**config.mk**
```make
export PLATFORM = ihp-sg13g2
export DESIGN_NAME = dp_accum_sequencer
export DESIGN_NICKNAME = d
export VERILOG_FILES = /design/src/rtl/npu_pkg.sv /design/src/rtl/DotProduct.sv /design/src/rtl/dp_accum_sequencer.sv
export VERILOG_INCLUDE_DIRS = /design/src /design/src/rtl
export SDC_FILE = /design/constraint.sdc
export NUM_CORES = 1
export LEC_CHECK = 0
export BUFFER_PORTS_ARGS = -buffer_cell sg13g2_buf_2
export CELL_PAD_IN_SITES_DETAIL_PLACEMENT = 1
export CELL_PAD_IN_SITES_GLOBAL_PLACEMENT = 1
export CORE_MARGIN = 30
export CORE_UTILIZATION = 30
export DETAILED_ROUTE_END_ITERATION = 6
export MAX_ROUTING_LAYER = Metal4
export PLACE_DENSITY = 0.58
export SYNTH_ARGS = -nofsm -noshare
export SYNTH_HDL_FRONTEND = slang
export SYNTH_SLANG_ARGS = --single-unit
```
**constraint.sdc**
```tcl
create_clock -name clk -period 6 [get_ports clk]
set_input_delay 0.9 -clock clk [delete_from_list [all_inputs] [get_ports clk]]
set_output_delay 0.9 -clock clk [all_outputs]
set_load 0.03 [all_outputs]
```
**src/rtl/width.svh**
```systemverilog
// +----------------------------------------------------------------------+
// | width.svh : default element/accumulator widths for the NPU datapath  |
// | Revision  : 1.0                                                      |
// +----------------------------------------------------------------------+
`default_nettype none
`ifndef WIDTH_SVH
`define WIDTH_SVH

`ifndef N
`define N 4
`endif

`ifndef DATA_WIDTH
`define DATA_WIDTH 8
`endif

`ifndef ACC_WIDTH
`define ACC_WIDTH 16
`endif

`endif
`default_nettype wire

```
**src/rtl/npu_pkg.sv**
```systemverilog
// +----------------------------------------------------------------------+
// | npu_pkg : shared FSM state encoding and chunk-counter sizing helpers |
// | Revision: 1.0                                                        |
// +----------------------------------------------------------------------+
`default_nettype none

package npu_pkg;

  typedef enum logic [1:0] {
    ST_IDLE  = 2'd0,
    ST_ACCUM = 2'd1,
    ST_DONE  = 2'd2
  } state_t;

  localparam int c_max_chunks_def = 16;

  // One extra bit so the counter can hold MAX_CHUNKS itself.
  function automatic int calc_cw(input int max_chunks);
    return $clog2(max_chunks) + 1;
  endfunction

  localparam int CW = calc_cw(c_max_chunks_def);

endpackage

`default_nettype wire

```
**src/rtl/DotProduct.sv**
```systemverilog
// +----------------------------------------------------------------------+
// | DotProduct : combinational signed dot product of N packed elements   |
// | Revision   : 1.0                                                     |
// +----------------------------------------------------------------------+
`default_nettype none

module DotProduct
  import npu_pkg::*;
#(
  parameter int N          = 4,
  parameter int DATA_WIDTH = 8,
  parameter int OUT_WIDTH  = 2 * DATA_WIDTH + $clog2(N) + 1
) (
  input  logic [N*DATA_WIDTH-1:0] x,
  input  logic [N*DATA_WIDTH-1:0] w,
  output logic signed [OUT_WIDTH-1:0] dp
);

  logic signed [2*DATA_WIDTH-1:0] w_prod [N];

  for (genvar i = 0; i < N; i++) begin : g_prod
    logic signed [2*DATA_WIDTH-1:0] w_xe;
    logic signed [2*DATA_WIDTH-1:0] w_we;
    assign w_xe = {{DATA_WIDTH{x[i*DATA_WIDTH+DATA_WIDTH-1]}}, x[i*DATA_WIDTH +: DATA_WIDTH]};
    assign w_we = {{DATA_WIDTH{w[i*DATA_WIDTH+DATA_WIDTH-1]}}, w[i*DATA_WIDTH +: DATA_WIDTH]};
    assign w_prod[i] = w_xe * w_we;
  end

  always_comb begin
    dp = '0;
    for (int i = 0; i < N; i++) begin
      dp = dp + {{(OUT_WIDTH-2*DATA_WIDTH){w_prod[i][2*DATA_WIDTH-1]}}, w_prod[i]};
    end
  end

endmodule

`default_nettype wire

```
**src/rtl/dp_accum_sequencer.sv**
```systemverilog
// +----------------------------------------------------------------------+
// | dp_accum_sequencer : accumulates per-chunk dot products into a job   |
// | result; DP_ACCUM_SATURATE_EN selects saturating accumulation.        |
// | Revision           : 1.0                                             |
// +----------------------------------------------------------------------+
`include "width.svh"
`default_nettype none

module dp_accum_sequencer
  import npu_pkg::*;
#(
  parameter int N          = `N,
  parameter int DATA_WIDTH = `DATA_WIDTH,
  parameter int ACC_WIDTH  = `ACC_WIDTH,
  parameter int MAX_CHUNKS = 16
) (
  input  logic                             clk,
  input  logic                             rst_n,
  input  logic                             start,
  input  logic [calc_cw(MAX_CHUNKS)-1:0]   num_chunks,
  input  logic                             in_valid,
  output logic                             in_ready,
  input  logic [N*DATA_WIDTH-1:0]          x,
  input  logic [N*DATA_WIDTH-1:0]          w,
  output logic                             out_valid,
  input  logic                             out_ready,
  output logic signed [ACC_WIDTH-1:0]      out_dp,
  output logic                             busy,
  output logic                             overflow
);

  localparam int CWL = calc_cw(MAX_CHUNKS);
  localparam int PW  = 2 * DATA_WIDTH + $clog2(N) + 1;
  localparam int SW  = ((ACC_WIDTH > PW) ? ACC_WIDTH : PW) + 1;

  state_t                      r_state;
  state_t                      w_next;
  logic [CWL-1:0]              r_count;
  logic [CWL-1:0]              r_total;
  logic [CWL-1:0]              w_total_in;
  logic [CWL-1:0]              w_count_inc;
  logic signed [ACC_WIDTH-1:0] r_acc;
  logic signed [ACC_WIDTH-1:0] w_acc_next;
  logic signed [PW-1:0]        w_prod;
  logic signed [SW-1:0]        w_sum;
  logic                        w_take_start;
  logic                        w_take_chunk;

  DotProduct #(
    .N          (N),
    .DATA_WIDTH (DATA_WIDTH),
    .OUT_WIDTH  (PW)
  ) u_dot (
    .x  (x),
    .w  (w),
    .dp (w_prod)
  );

  assign w_total_in   = (num_chunks > CWL'(MAX_CHUNKS)) ? CWL'(MAX_CHUNKS) : num_chunks;
  assign w_count_inc  = r_count + CWL'(1);
  assign w_take_start = (r_state == ST_IDLE) && start;
  assign w_take_chunk = (r_state == ST_ACCUM) && in_valid;

  // Sum is formed one bit wider than either operand so it never wraps.
  assign w_sum = {{(SW-ACC_WIDTH){r_acc[ACC_WIDTH-1]}}, r_acc}
               + {{(SW-PW){w_prod[PW-1]}}, w_prod};

`ifdef DP_ACCUM_SATURATE_EN
  localparam logic signed [SW-1:0] c_acc_max = {{(SW-ACC_WIDTH+1){1'b0}}, {(ACC_WIDTH-1){1'b1}}};
  localparam logic signed [SW-1:0] c_acc_min = {{(SW-ACC_WIDTH+1){1'b1}}, {(ACC_WIDTH-1){1'b0}}};

  logic w_hi;
  logic w_lo;
  logic r_ovf;

  assign w_hi = (w_sum > c_acc_max);
  assign w_lo = (w_sum < c_acc_min);

  always_comb begin
    w_acc_next = w_sum[ACC_WIDTH-1:0];
    if (w_hi) begin
      w_acc_next = c_acc_max[ACC_WIDTH-1:0];
    end else if (w_lo) begin
      w_acc_next = c_acc_min[ACC_WIDTH-1:0];
    end
  end

  always_ff @(posedge clk or negedge rst_n) begin
    if (!rst_n) begin
      r_ovf <= 1'b0;
    end else if (w_take_start) begin
      r_ovf <= 1'b0;
    end else if (w_take_chunk && (w_hi || w_lo)) begin
      r_ovf <= 1'b1;
    end
  end

  assign overflow = r_ovf;
`else
  logic w_unused_sum;

  assign w_acc_next   = w_sum[ACC_WIDTH-1:0];
  assign w_unused_sum = ^w_sum[SW-1:ACC_WIDTH];
  assign overflow     = 1'b0;
`endif

  always_ff @(posedge clk or negedge rst_n) begin
    if (!rst_n) begin
      r_state <= ST_IDLE;
    end else begin
      r_state <= w_next;
    end
  end

  always_ff @(posedge clk or negedge rst_n) begin
    if (!rst_n) begin
      r_acc   <= '0;
      r_count <= '0;
      r_total <= '0;
    end else if (w_take_start) begin
      r_acc   <= '0;
      r_count <= '0;
      r_total <= w_total_in;
    end else if (w_take_chunk) begin
      r_acc   <= w_acc_next;
      r_count <= w_count_inc;
    end
  end

  always_comb begin
    w_next    = r_state;
    in_ready  = 1'b0;
    out_valid = 1'b0;
    busy      = 1'b1;
    case (r_state)
      ST_IDLE: begin
        busy = 1'b0;
        if (start) begin
          w_next = (w_total_in == '0) ? ST_DONE : ST_ACCUM;
        end
      end
      ST_ACCUM: begin
        in_ready = 1'b1;
        if (in_valid && (w_count_inc == r_total)) begin
          w_next = ST_DONE;
        end
      end
      ST_DONE: begin
        out_valid = 1'b1;
        if (out_ready) begin
          w_next = ST_IDLE;
        end
      end
      default: begin
        w_next = ST_IDLE;
      end
    endcase
  end

  assign out_dp = r_acc;

endmodule

`default_nettype wire

```
==> flow_summary_export.csv, run 1 <==
group,metric,value,unit
clocking,cts_max_path_buffers,2,
synthesis,synth_cell_types,41,
final_layout,fin_cells,2850,
final_layout,final_nets,2926,
grt,grt_remaining_overflow,0,
floorplan,die-area,0.145,mm²
drt,ant_nets,0,
placed_design,dp.cells,2845,
synthesis,synth.most_common_cell,"nand2_1",
sta,finalSetupViolCount,0,
sta,whs,297,ps
synthesis,syn_inst,2888,
grt,grt_pass1_wl,125000,µm
placed_design,gp_congestion,0.629,
drt,drtIter0Drc,860,
critical_path,crit_fanout,7,
clocking,postCtsSetupRepairBufs,0,
final_layout,area_growth,-3.53,%
synthesis,yosys_warnings,1,
clocking,clk_latency,140,ps
clocking,path_clk_slew,20,ps
synthesis,syn_nets,2962,
drt,vias_per_cell,6.32,
sta,slew_viol_final,0,
grt,gr-usage-all-layers,9.86,%
floorplan,core,0.102,mm²
drt,drt-pass1-iter-count,5,
critical_path,critPathCaptureType,"flop",
run_status,status,"completed",
floorplan,fp.dieH,381,µm
floorplan,pin_count,94,
critical_path,cp.arrival,5260,ps
synthesis,yosysTopAreaCellShare,21.6,%
clocking,root_buffer,"buf_16",
drt,wl_per_cell,28.7,µm
placed_design,dp_hpwl,72100,µm
sta,post-route-period-util,87.5,%
floorplan,die_x,381,µm
sta,maxSlewHeadroom,80.1,%
synthesis,postSynthAreaPerCell,10.7,µm²
synthesis,ys_top_cells_by_count,"nand2_1 (480), xnor2_1 (460), o21ai_1 (339), nor2_1 (219), a21oi_1 (186)",
clocking,cts_tree,"done",
final_layout,layout-drive-gt1-share,4.46,%
placed_design,post-place-ws,568,ps
critical_path,worstSetupPathType,"in -> reg",
sta,drv_fanout,0,
sta,tightest_slew,499,ps
sta,finalHoldViolCount,0,
floorplan,std_cell_rows,84,
final_layout,n_antenna_cell,0,
synthesis,synth_area_leaders,"xnor2_1 (22%), nand2_1 (11%), o21ai_1 (9.9%)",
critical_path,worst_ep_required_time,6020,ps
min_path,hp-class,"reg -> reg",
synthesis,yosysTopAreaCell,"xnor2_1",
floorplan,tapCellCount,0,
flow_run,max_cap_viol_count,0,
grt,first_global_vias,18500,
drt,route.detailed.drc,0,
sta,max_freq,0.191,GHz
clocking,cts_hold_buffers,0,
synthesis,ys.flop_type,"dfrbpq_1",
sta,fin_ws,751,ps
clocking,htreeDepth,2,
grt,antenna_found_initial,0,
clocking,cts_resized,0,
sta,rsz0062_at_grt,"no",
sta,period_needed,5250,ps
synthesis,netlist_area,0.0310,mm²
synthesis,synth-seq-area-share,4.43,%
sta,setup_tns,0,ps
clocking,cts_sinks,28,
critical_path,start_kind,"primary input",
clocking,cts_buffers,5,
drt,vias,18000,
placed_design,portBuffers,92,
sta,fin_worst_skew,2.41,ps
drt,postRouteWirelength,81700,µm
synthesis,synth-seq-cells,28,
grt,grt_max_degree,9,
floorplan,initial_core_util,30.4,%
[cells by family after synthesis]
| logic type | count (synthesis) | share of synthesized area [%] |
|---|---|---|
| buf+inv | 360 | 11.8 |
| flops | 28 | 4.43 |
| compound gates | 681 | 21.7 |
| simple gates | 1158 | 30.9 |
| xor+xnor | 638 | 29.9 |
| other cells | 1 | 0.0234 |
| mux | 22 | 1.29 |
[cell type report]
| cell class | instances | area, µm² |
|---|---|---|
| inverter | 81 | 445 |
| timing repair buffer | 236 | 1880 |
| tie | 1 | 7.26 |
| clock buffer | 5 | 227 |
| fill | 8144 | 71900 |
| sequential | 28 | 1370 |
| multi-input combinational | 2499 | 25900 |
[cells in the final DEF, fill, tap and decap left out, types with 63 or more instances in the layout]
cell type / instances
nand2_1: 480
xnor2_1: 460
o21ai_1: 339
nor2_1: 219
a21oi_1: 186
xor2_1: 178
buf_1: 144
buf_2: 92
inv_1: 79
and2_1: 79
nand2b_1: 79
a21o_1: 63
[path summary, 6_finish.rpt]
check | start | end | slack [ps] | cells after the start
max | x[0] | out_dp[15] | 750 | 27
min | r_count[4] | r_count[4] | 300 | 2
max reg2reg | out_dp[5] | out_dp[15] | 1850 | 23
min reg2reg | r_count[4] | r_count[4] | 300 | 2
max in group asynchronous | rst_n | out_dp[2] | 4420 | 3
min in group asynchronous | rst_n | out_dp[11] | 1010 | 1
[metrics by stage]
step | cell area [µm²] | util, %
6_report | 29900 | 29.3
3_3_place_gp | 29600 | 29.1
3_5_place_dp | 29600 | 29.1
2_1_floorplan | 31000 | -
5_1_grt | 29900 | 29.3
4_1_cts | 29900 | 29.3
[worst max-delay path, stage by stage]
cell      delay (ps)
buf_2             80
buf_1            150
a22oi_1          120
o21ai_1          300
inv_2             90
xnor2_1          110
xnor2_1          220
xor2_1           280
xnor2_1          220
xnor2_1          160
xor2_1           140
xnor2_1          230
xnor2_1          160
xnor2_1          190
xnor2_1          150
a221oi_1         300
o21ai_1          110
a221oi_1         270
nor3_2            70
o21ai_1          200
a221oi_1         150
o21ai_1          110
and3_2           170
a221oi_1          50
nor3_2           130
xnor2_1          110
o21ai_1           70
[layer usage]
metal / vias to the layer above / global-route usage (%) / wire [µm]
Metal5: - / - / 0
Metal2: 8374 / 17.0 / 42700
Metal1: 9352 / - / -
Metal4: 0 / 0.210 / 1790
Metal3: 278 / 11.8 / 37300
[registers in the layout, summed over array words and instances, names as in the netlist]
| signal | count |
|---|---|
| out_dp | 16 |
| r_count | 5 |
| r_state | 2 |
| r_total | 5 |
Power of run 1 is not shown: default switching activity piles up to over one toggle a cycle in this logic, so the estimate is an artifact.
==> inputs of run 2 (changes only) <==
Clock period 6 ns to 6.8 ns, I/O delays scaled along.
==> run 2 against run 1 <==
Against the previous run:
- worst hold slack is essentially flat
- core utilization is essentially flat
- critical endpoint unchanged
- non-clock buffer count shrank 6
- wire length is essentially flat
- highest routed layer unchanged
==> flow_summary_export.csv, run 2 (synthesis gave the netlist of run 1 again) <==
group,metric,value,unit
run_status,status,"completed",
critical_path,worst-r2r-setup-slack,2650,ps
placed_design,portBuffers,92,
final_layout,fill_cells,8128,
grt,first_global_vias,18300,
critical_path,crit_fanout,8,
sta,slew_viol_final,0,
drt,drtIter0Drc,723,
final_layout,final_cell_mix,"nand2_1 (480), xnor2_1 (460), o21ai_1 (339)",
sta,whs,297,ps
grt,grt_remaining_overflow,0,
drt,postRouteWirelength,81700,µm
clocking,cts_max_path_buffers,2,
flow_run,max_cap_viol_count,0,
floorplan,fp.dieH,381,µm
placed_design,gp_congestion,0.627,
sta,finalHoldViolCount,0,
clocking,clk_latency,140,ps
final_layout,n_antenna_cell,0,
final_layout,largest_register_ffs,16,
grt,gr-usage-all-layers,9.85,%
drt,ant_nets,0,
floorplan,die-area,0.145,mm²
critical_path,worstSetupPathType,"in -> reg",
drt,drt-pass1-iter-count,4,
floorplan,pin_count,94,
final_layout,area_growth,-3.68,%
sta,rsz0062_at_grt,"no",
critical_path,r2r-end,"out_dp[15]",
drt,vias,17800,
drt,wl_metal3,37200,µm
floorplan,std_cell_rows,84,
critical_path,crit_end,"out_dp[15]",
clocking,cts_resized,0,
grt,grt_max_degree,9,
min_path,hp-class,"reg -> reg",
critical_path,critPathCaptureType,"flop",
floorplan,die_x,381,µm
clocking,cts_buffers,5,
sta,fin_worst_skew,3.59,ps
sta,period_needed,5450,ps
drt,metal4_length,2010,µm
critical_path,crit_start,"w[8]",
clocking,htreeDepth,2,
clocking,cts_sinks,28,
sta,maxSlewHeadroom,79.1,%
critical_path,rr_startpoint,"out_dp[5]",
clocking,root_buffer,"buf_16",
sta,setup_tns,0,ps
placed_design,dp_hpwl,71800,µm
clocking,cts_hold_buffers,0,
grt,antenna_found_initial,0,
clocking,path_clk_slew,30,ps
critical_path,r2r_cells,23,
sta,drv_fanout,0,
critical_path,worst_ep_required_time,6820,ps
critical_path,cp.arrival,5470,ps
floorplan,core,0.102,mm²
floorplan,tapCellCount,0,
clocking,cts_tree,"done",
sta,post-route-period-util,80.1,%
critical_path,start_kind,"primary input",
drt,wl_metal2,42500,µm
clocking,postCtsSetupRepairBufs,0,
final_layout,multi_input_comb_area,0.0259,mm²
drt,route.detailed.drc,0,
sta,tightest_slew,524,ps
floorplan,initial_core_util,30.4,%
drt,vias_per_cell,6.26,
final_layout,regArea,0.00137,mm²
sta,finalSetupViolCount,0,
grt,grt_pass1_wl,125000,µm
final_layout,final_nets,2920,
final_layout,layout-drive-gt1-share,4.47,%
final_layout,final_common_cell,"nand2_1",
drt,wl_per_cell,28.7,µm
sta,max_freq,0.183,GHz
==> run 2: final cells by class <==
cell class / instances / area share (%)
tie cells: 1 / 0.0243
clock buffers: 5 / 0.761
inverters: 81 / 1.49
multi-input cells: 2499 / 87.0
repair buffers: 230 / 6.16
flip-flops and latches: 28 / 4.60
==> run 2: worst min-delay path by stage <==
stage | end | startpoint | slack (ps) | cells past startpoint
after floorplan | r_total[1] | r_total[1] | 270 | 2
after global placement | r_total[0] | r_total[0] | 280 | 2
after detailed placement | r_total[3] | r_total[3] | 290 | 2
after CTS | r_count[4] | r_count[4] | 300 | 2
after global routing | r_total[3] | r_total[3] | 320 | 2
final | r_total[0] | r_total[0] | 300 | 2
==> run 2: critical path: stages <==
cell      delay, ps
buf_2            80
buf_1           120
buf_1           210
nand2_2         150
nor3_1          250
nand4_1         410
a21oi_1         140
o21ai_1          90
or3_1           210
a22oi_1         160
or2_1           130
xnor2_1         200
xnor2_1         150
xnor2_1         190
xnor2_1         150
a221oi_1        320
o21ai_1         110
a221oi_1        300
nor3_2           80
o21ai_1         200
a221oi_1        160
o21ai_1         120
and3_2          180
a221oi_1         50
nor3_2          120
xnor2_1         110
o21ai_1          60
==> run 2: routing by layer <==
| layer | GRT usage [%] | share of wire, % | up-vias |
|---|---|---|---|
| Metal1 | - | - | 9331 |
| Metal2 | 17.2 | 52 | 8164 |
| Metal3 | 11.8 | 46 | 302 |
| Metal4 | 0.146 | 2.5 | 0 |
| Metal5 | - | 0 | - |
==> run 2: stage by stage <==
stage	setup WS, ps	cells	util (%)	cell area, µm²
floorplan	2210	2888	-	31000
global placement	1310	2839	29.1	29600
detailed placement	1170	2839	29.1	29600
CTS	1340	2844	29.3	29800
global route	884	2844	29.3	29800
finish	1350	2844	29.3	29800
Power of run 2 is left out for the same reason.
